[src/rtl/srt2_div_sequencer.sv]
// Control sequencer for the 8-bit SRT radix-2 divider: normalise M, run WIDTH
// signed-digit iterations, correct a negative remainder, then denormalise it.
module srt2_div_sequencer #(
  parameter int WIDTH = 8
) (
  input  logic       clk,
  input  logic       reset,
  input  logic       start,
  input  logic       m_zero,
  input  logic       m_msb,
  input  logic [2:0] a_top,
  output logic       load,
  output logic       lshift_m,
  output logic       lshift_aq,
  output logic       sub,
  output logic       add,
  output logic       q_wr,
  output logic       q_pos,
  output logic       q_neg,
  output logic       q_dec,
  output logic       rshift_a,
  output logic       busy,
  output logic       done,
  output logic       div_zero,
  output logic [3:0] dbg_state
);

  localparam int CW = (WIDTH > 2) ? $clog2(WIDTH) : 1;
  localparam logic [CW-1:0] LAST = CW'(WIDTH - 1);

  typedef enum logic [3:0] {
    S_IDLE, S_LOAD, S_NORM, S_SHIFT, S_OP, S_CORRECT, S_DENORM, S_DONE, S_ERR
  } state_t;

  state_t        state;
  logic [CW-1:0] k;
  logic [CW-1:0] step;
  logic          norm_go;
  logic          digit_pos;
  logic          digit_neg;

  // Keep shifting M up until its MSB is set, capped at WIDTH-1 shifts.
  assign norm_go   = (state == S_NORM) && !m_msb && (k < LAST);
  assign digit_pos = !a_top[2] && (a_top[1] || a_top[0]);
  assign digit_neg = a_top[2] && !(a_top[1] && a_top[0]);
  assign dbg_state = state;

  always_ff @(posedge clk) begin
    if (reset) begin
      state <= S_IDLE;
      k     <= '0;
      step  <= '0;
    end else begin
      case (state)
        S_IDLE: begin
          if (start) state <= m_zero ? S_ERR : S_LOAD;
        end
        S_LOAD: begin
          k     <= '0;
          step  <= '0;
          state <= S_NORM;
        end
        S_NORM: begin
          if (norm_go) k <= k + CW'(1);
          else         state <= S_SHIFT;
        end
        S_SHIFT: state <= S_OP;
        S_OP: begin
          if (step == LAST) begin
            state <= S_CORRECT;
          end else begin
            step  <= step + CW'(1);
            state <= S_SHIFT;
          end
        end
        S_CORRECT: state <= (k != '0) ? S_DENORM : S_DONE;
        S_DENORM: begin
          k <= k - CW'(1);
          if (k == CW'(1)) state <= S_DONE;
        end
        S_DONE:  state <= S_IDLE;
        S_ERR:   state <= S_IDLE;
        default: state <= S_IDLE;
      endcase
    end
  end

  // Outputs decode the registered state; NORM, OP and CORRECT also look at
  // the datapath status in the same cycle.
  always_comb begin
    load      = 1'b0;
    lshift_m  = 1'b0;
    lshift_aq = 1'b0;
    sub       = 1'b0;
    add       = 1'b0;
    q_wr      = 1'b0;
    q_pos     = 1'b0;
    q_neg     = 1'b0;
    q_dec     = 1'b0;
    rshift_a  = 1'b0;
    done      = 1'b0;
    div_zero  = 1'b0;
    busy      = (state != S_IDLE);
    case (state)
      S_LOAD: load = 1'b1;
      S_NORM: begin
        lshift_m  = norm_go;
        lshift_aq = norm_go;
      end
      S_SHIFT: lshift_aq = 1'b1;
      S_OP: begin
        q_wr  = 1'b1;
        q_pos = digit_pos;
        q_neg = digit_neg;
        sub   = digit_pos;
        add   = digit_neg;
      end
      S_CORRECT: begin
        add   = a_top[2];
        q_dec = a_top[2];
      end
      S_DENORM: rshift_a = 1'b1;
      S_DONE:   done = 1'b1;
      S_ERR: begin
        done     = 1'b1;
        div_zero = 1'b1;
      end
      default: ;
    endcase
  end

endmodule

[config.mk]
export PLATFORM = ihp-sg13g2
export DESIGN_NAME = srt2_div_sequencer
export DESIGN_NICKNAME = d
export VERILOG_FILES = /design/src/rtl/srt2_div_sequencer.sv
export SDC_FILE = /design/constraint.sdc
export NUM_CORES = 1
export LEC_CHECK = 0
export ABC_AREA = 1
export BUFFER_PORTS_ARGS = -buffer_cell sg13g2_buf_2
export CAP_MARGIN = 20
export CORE_AREA = 25 25 88 91
export DETAILED_ROUTE_END_ITERATION = 7
export DIE_AREA = 0 0 113 116
export PLACE_DENSITY = 0.69
export SLEW_MARGIN = 10
export SYNTH_ARGS = -nofsm -noshare
export SYNTH_HDL_FRONTEND = slang
export SYNTH_SLANG_ARGS = --single-unit
[constraint.sdc]
create_clock -name clk -period 1 [get_ports clk]
set_clock_uncertainty 0.05 [all_clocks]
set_input_delay 0.1 -clock clk [delete_from_list [all_inputs] [get_ports clk]]
set_output_delay 0.1 -clock clk [all_outputs]
set_load 0.01 [all_outputs]
==> results.md, run 1 <==
- The flow ran to the end, but the final reports show violations.
- The final reports fail on setup timing.
- After legalization and detailed placement, the total HPWL measured 2.68 mm.
- In the global route stage, overall resource usage came out at 3.61%.
- The most used flip-flop cell after synthesis is dfrbpq_1.
- The first-pass detailed-route iteration total is 4.
- STA classifies the critical path startpoint as a register.
- For this run, the number of Yosys warnings is 1.
- The total count of max-transition violations in the final report is 0.
- The detailed-route wire length per cell is 19.7 um.
- Setup repair after global routing could not meet its margin everywhere.
- The share of the clock period used by the worst path after layout is 105%.
- The effective utilization at floorplan is 34.8%.
- The number of antenna diodes in the final layout is 0.
- Across the run, the number of max-cap violations was 0.
- Of all cell types, the one taking the most synthesized area is dfrbpq_1.
- The sequential share of the synthesized area is 35.1%.
- The number of different library cells used by synthesis comes to 19.
- The detailed router placed 921 vias in this run.
- In this run the horizontal extent of the chip is about 110 um.
- The net count of the finished layout is between 150 and 200.
- The first global-routing pass estimated ~5.3 mm of wire.
- Summed over all layers, the routed wires come to 3.54 mm.
- Relative to the synthesized area, the layout overhead comes to 40.3%.
- The post-synth design cell area is 1400 um^2.
- The achievable frequency is 0.950 GHz.
- For the worst setup path, the data required time is approximately 0.85 ns.
- The flow inserted 0 tap cells.
- The critical path capture point type is an output port.
- Ranked by total cell area, the synthesized netlist is headed by dfrbpq_1 (35%), nor2_1 (12%), nand2_1 (11%).
- The internal power is about 860 uW.
- The register bit count reported by yosys is 10.
- The portion of total power attributed to combinational logic is 36.0%.
- In this run, the number of DRC markers left after iteration 0 of detailed routing was 78.
- In this run the clock root is driven by a buf_2.
- The site row count is 17.
- Using the TritonRoute via totals, the vias-per-cell ratio works out to 5.12.
- In this run, CTS created clock tree buffers numbering 3.
- The initial antenna violation count is 0.
- The transition time at the pin with the least slew margin is 0.165 ns.
- The floorplan step defined a die boundary enclosing 13100 um^2.
- The number of port buffers is 24.
- In the synthesized netlist, the cells that appear most often are nor2_1 (23), nand2_1 (21), inv_1 (19).
- The arrival time at the worst endpoint is 0.90 ns.
- No sink is reached through more buffers than the 2 on the longest clock path.
- The worst slew slack as a fraction of its limit is 93.4%.
- The peak ir drop on the vdd network is 4.40 mV.
- Once routing completed, OpenROAD measured the worst setup slack at -0.0530 ns.
- The clock sink total is 10.
- The total chip power is 1.20 mW.
- The placed instances occupy a cell area of between 1500 and 2000 um^2.
- Cells with a size suffix above 1 make up between 30 and 40% of the layout.
- The via count of the first global-routing pass is 886.
- The routed design could run at a clock period as short as 1.05 ns.
- The library cell with the highest instance count after synthesis is nor2_1.
- The final number of setup-violating endpoints is 7.
- The critical path start-end classification is reg2out.
- The cell count after synthesis came out at 123.
- Entering global routing, the biggest net connects 8 pins.
- The height of the die is 116 um.
- The number of max-fanout violations in the final report is 0.
- CTS built an H-tree with a depth of 1.
- TritonCTS built the clock tree.
- In this run the worst path has a maximum fanout of 5.
- The quantity of hold-fixing buffers added after cts is 0.
- Summed over all cells, the static leakage comes to 136 nW.
- Power spread over the standard cell area amounts to 614 nW/um^2.
- The antenna violation net count after detailed routing is 0.
- After global routing the overflow that remains totals 0.
- The clock reaches the later pin of the worst-skew pair after 0.16 ns.
- Clock-pin slew was measured on the worst setup and hold paths at around 0.060 ns.
- The number of hold-slack violations in the final timing report is 0.
- The share of the synthesized area in the top cell type is between 30% and 40%.
- The number of design rule violations left after detail routing is 0.
- The share of power burned in registers is 51.7%.
- 25 I/O pins were placed.
- The net switching power of the design is 345 uW.
- The core region is 4010 um^2.
- Per report_power, the clock group accounts for 12.3% of the total.
- The design area is 1960 um^2.
- Routability-driven placement finished with a final weighted congestion of 0.503.
- Net switching is 28.7% of the power.
- A synthesized cell averages 11.4 um^2.
- The path class of the tightest hold or removal check is in2reg.
[per-layer routing]
metal	track usage (%)	routed length (um)
Metal3	4.84	1250
Metal5	0	0
Metal2	10.1	2140
Metal4	0	152
[layout make-up]
type	instances	area, um^2
repair buffers	46	412
multi-input cells	88	800
fillers	259	2050
tie cells	10	72.6
flip-flops and latches	10	497
clock buffers	3	27.2
inverters	23	151
[stage by stage]
stage | hold WS [ns] | instances | setup WS (ns) | TNS (ns) | utilization (%)
after floorplan | 0.103 | 132 | 0.0648 | 0 | -
after global placement | 0.237 | 162 | 0.00582 | 0 | 43.0
after detailed placement | 0.238 | 162 | 0.00204 | 0 | 43.0
after CTS | 0.0591 | 177 | -0.0286 | -0.106 | 46.4
after global routing | 0.0545 | 180 | -0.154 | -1.35 | 48.9
final | 0.0581 | 180 | -0.0530 | -0.215 | 48.9
[registers in the layout (all words and copies together), names as in the netlist]
name / flops
k: 3
step: 3
dbg_state: 4
[worst paths after layout]
check	cells past startpoint	slack (ns)	from	to
worst min register to register	2	0.27	step[1]	step[1]
worst max register to register	10	-0.02	dbg_state[3]	step[1]
worst max-delay path	7	-0.05	dbg_state[3]	sub
worst min-delay path	2	0.06	reset	k[0]
[cells in the final DEF, fill, tap and decap left out]
cell | Yosys | routed
inv_1 | 19 | 15
nor3_2 | 1 | 2
a21oi_2 | 0 | 1
inv_4 | 1 | 3
o21ai_1 | 6 | 6
nand2_2 | 5 | 7
nor2b_2 | 1 | 1
a21oi_1 | 6 | 5
nand2_1 | 21 | 19
tiehi | 1 | 10
nor3_1 | 7 | 6
nor2b_1 | 3 | 3
buf_1 | 1 | 19
nand3_1 | 4 | 4
dfrbpq_2 | 0 | 4
dfrbpq_1 | 10 | 6
nand2b_2 | 0 | 1
nor2_2 | 7 | 12
inv_2 | 3 | 5
buf_8 | 0 | 2
nand2b_1 | 3 | 2
xnor2_1 | 1 | 1
nor2_1 | 23 | 18
buf_2 | 0 | 28
[power groups by stage]
stage / registers [mW] / clock network [mW] / logic [mW]
finish: 0.621 / 0.148 / 0.434
global route: 0.623 / 0.170 / 0.479
CTS: 0.619 / 0.152 / 0.366
detailed placement: 0.629 / 0 / 0.330
global placement: 0.628 / 0 / 0.324
floorplan: 0.636 / 0 / 0.200
[worst max-delay path, stage by stage (launching register included)]
cell and delay [ns]:
dfrbpq_2 0.22, inv_4 0.03, nand2_2 0.07, nor2_2 0.12, buf_1 0.11, inv_2 0.04
nor2_2 0.05, buf_2 0.09
[logic make-up (layout without fill, tap and decap cells)]
family,Yosys count,in the layout,synth area share [%]
XOR/XNOR,1,1,1.04
buffers and inverters,24,72,10.3
AO/OA/AOI/OAI,12,12,7.79
flip-flops,10,10,35.1
other,1,10,0.519
AND/OR/NAND/NOR,75,75,45.3
[what timing repair did]
item,in CTS,in global routing
hold endpoints to repair,0,0
gates resized for setup,9,16
pin swaps,6,3
setup buffers,12,4
endpoints found under the setup margin,13,20
Power figures use the tool's default switching activity.
==> inputs of run 2 (changes only) <==
--- a/config.mk
+++ b/config.mk
@@ -12,4 +12,5 @@
 export DETAILED_ROUTE_END_ITERATION = 7
 export DIE_AREA = 0 0 113 116
+export GPL_TIMING_DRIVEN = 0
 export PLACE_DENSITY = 0.69
 export SLEW_MARGIN = 10
==> constraint.sdc (replaced) <==
create_clock -name clk -period 1 [get_ports clk]
set_clock_uncertainty 0.05 [all_clocks]
set_input_delay 0.2 -clock clk [delete_from_list [all_inputs] [get_ports clk]]
set_output_delay 0.2 -clock clk [all_outputs]
set_load 0.01 [all_outputs]
==> run 2 against run 1 <==
Effect of this change: final area up 6.4%; largest power group unchanged; the run still ends with setup timing unresolved; critical endpoint unchanged; non-clock buffer count up 9; largest cell class unchanged; final cell count up 5.0%.
==> results.md, run 2 (same netlist as run 1, synthesis figures left out) <==
- The worst hold path class is in2reg (unchanged).
- The total global-route track usage was 3.70% (was 3.61%).
- The total power divided by cell area is 579 nW/um^2 (was 614 nW/um^2).
- The number of flip-flops in the largest register came to 4 (unchanged).
- The Metal4 wire length is 128 um (was 152 um).
- The clock period minus final worst setup slack was 1.12 ns (was 1.05 ns).
- The count of antenna diodes in the layout is 0 (unchanged).
- The setup slack after placement came to -0.0803 ns (was 0.00204 ns).
- The fraction of final layout cells with drive strength greater than 1 was 44.4% (was 36.7%).
- The clock sink total was 10 (unchanged).
- The post-synthesis to final-layout area growth is 49.2% (was 40.3%).
- The critical path start-end classification is reg2out (unchanged).
- The I/O pin count is 25 (unchanged).
- The library cell contributing the largest single delay on the critical path is dfrbpq_2 (unchanged).
- The first-pass detailed-route iteration total was 4 (unchanged).
- Violations in the final reports: setup timing (unchanged).
- The most prevalent standard cell on the critical path is nor2_2 (unchanged).
- The starting DRC count in detailed routing is 64 (was 78).
- Cell breakdown of the critical path: inv_4 -> nand2_2 -> nor2_2 -> inv_2 -> nor2_2 -> buf_1 -> buf_2 (was inv_4 -> nand2_2 -> nor2_2 -> buf_1 -> inv_2 -> nor2_2 -> buf_2).
- The number of design rule violations left after detail routing is 0 (unchanged).
- The initial antenna violation count is 0 (unchanged).
- The arrival time at the worst endpoint is 0.87 ns (was 0.90 ns).
- The die outline area is 13100 um^2 (unchanged).
- The number of port buffers is 24 (unchanged).
- The final sum of negative setup slack came to -1.15 ns (was -0.215 ns).
- The final number of setup-violating endpoints was 18 (was 7).
- The effective utilization at floorplan is 34.8% (unchanged).
- The buffer type at the clock tree root is buf_2 (unchanged).
- The tap cell count is 0 (unchanged).
- Result of the run: complete, but fails checks (unchanged).
- The startpoint of the worst setup timing path was dbg_state[3] (unchanged).
- The peak ir drop on the vdd network is 3.94 mV (was 4.40 mV).
- The via count of the first global-routing pass is 873 (was 886).
- The routed length on Metal2 is 2.27 mm (was 2.14 mm).
- The post-route worst setup slack is -0.123 ns (was -0.0530 ns).
- The post-detailed-routing wire length is 3.72 mm (was 3.54 mm).
- The highest routing layer actually used is Metal4 (unchanged).
- The amount of wire on Metal3 after detailed routing is 1.32 mm (was 1.25 mm).
- The required time reported for the critical path endpoint came to 0.75 ns (was 0.85 ns).
- The achievable frequency came to 0.891 GHz (was 0.950 GHz).
- The number of CTS-inserted buffers is 3 (unchanged).
- The count of cells along the worst register-to-register path is 11 (was 10).
- Unrepaired setup endpoints after global routing: yes (unchanged).
- The total chip power is 1.21 mW (was 1.20 mW).
- The largest stage delay on the critical path was 0.22 ns (about the same).
- The worst hold path startpoint is reset (unchanged).
- The H-tree level count came to 1 (unchanged).
- The leakage power total is 130 nW (was 136 nW).
- The total number of vias is 932 (was 921).
- The number of max-fanout violations in the final report is 0 (unchanged).
- The height of the die was 116 um (unchanged).
- The CTS tree is done (unchanged).
- The quantity of hold-fixing buffers added after cts is 0 (unchanged).
- Most used cells in the layout excluding fill and tap cells: buf_2 (31), buf_1 (25), nor2_2 (15), nand2_1 (15), nor2_1 (15) (was buf_2 (28), nand2_1 (19), buf_1 (19), nor2_1 (18), inv_1 (15)).
- The placeable core area came to 4010 um^2 (unchanged).
- The worst hold path depth came to 2 (unchanged).
- The estimated wirelength of the detail-placed design is 2.65 mm (was 2.68 mm).
- The remaining global-route overflow is 0 (unchanged).
- The worst-skew pair later-pin latency came to 0.17 ns (was 0.16 ns).
- The final net count was 199 (was 190).
- The die outline width is 113 um (unchanged).
- The share of the clock period used by the worst path after layout is 112% (was 105%).
- The worst-case clock buffer depth is 2 (unchanged).
- The site row count is 17 (unchanged).
- The worst slew slack as a fraction of its limit is 94.0% (was 93.4%).
- The global placement routability congestion is 0.506 (was 0.503).
- The clock slew seen by the registers of the worst setup and hold paths is 0.07 ns (was 0.06 ns).
- The transition time at the pin with the least slew margin is 0.152 ns (was 0.165 ns).
- The type of origin of the critical path is a register (unchanged).
- The count of maximum capacitance violations was 0 (unchanged).
- The average vias per placed instance is 4.93 (was 5.12).
- The wire length of the first global-routing pass came to 5.33 mm (was 5.27 mm).
- The most common cell after layout, fill and taps aside is buf_2 (unchanged).
- The total count of max-transition violations in the final report was 0 (unchanged).
- The worst-case hold slack is 0.163 ns (was 0.0581 ns).
- The critical path capture point type is an output port (unchanged).
- The largest fanout on the critical path is 4 (was 5).
- The number of hold-slack violations in the final timing report came to 0 (unchanged).
- The largest net degree at the start of global routing came to 8 (unchanged).
- The detailed-route wire length per cell is 19.7 um (about the same).
- The antenna violation net count after detailed routing was 0 (unchanged).
- The beginning of the worst register-to-register path is dbg_state[3] (unchanged).
==> run 2: per-stage QoR <==
stage	instances	instance area [um^2]	utilization, %
global route	189	2080	52.0
detailed placement	156	1680	42.0
finish	189	2080	52.0
CTS	176	1890	47.1
floorplan	132	1470	-
global placement	156	1680	42.0
==> run 2: cell type report <==
cell class              instances  area, um^2
inverters                      23         154
repair buffers                 54         475
flip-flops and latches         10         501
clock buffers                   3        27.2
plain buffers                   1        7.26
tie cells                      10        72.6
multi-input cells              88         847
fillers                       252        1930
==> run 2: what timing repair did <==
action,in CTS,in global routing
gates cloned,0,0
setup endpoints to repair,19,22
gates resized for setup,17,26
pin swaps,4,14
setup buffers,19,17
==> run 2: power breakdown <==
group	switching (mW)	total, mW	internal [mW]
Clock	0.0900	0.150	0.0599
Sequential	0.0396	0.638	0.599
Combinational	0.228	0.419	0.192
Total	0.357	1.21	0.850
==> run 2: worst paths after layout <==
kind / end / slack (ns)
max reg2reg: step[1] / -0.08
max: sub / -0.12
min: dbg_state[3] / 0.16
min reg2reg: step[1] / 0.25
==> run 2: worst max-delay path: cells and delay by family (launching register included) <==
family	cells	cell delay [ns]
flops	1	0.22
buf+inv	4	0.24
simple gates	3	0.24
==> run 2: routing by layer <==
layer,up-vias,track usage (%)
Metal1,505,-
Metal2,405,10.4
Metal3,22,4.93
Metal4,0,0
Metal5,-,0
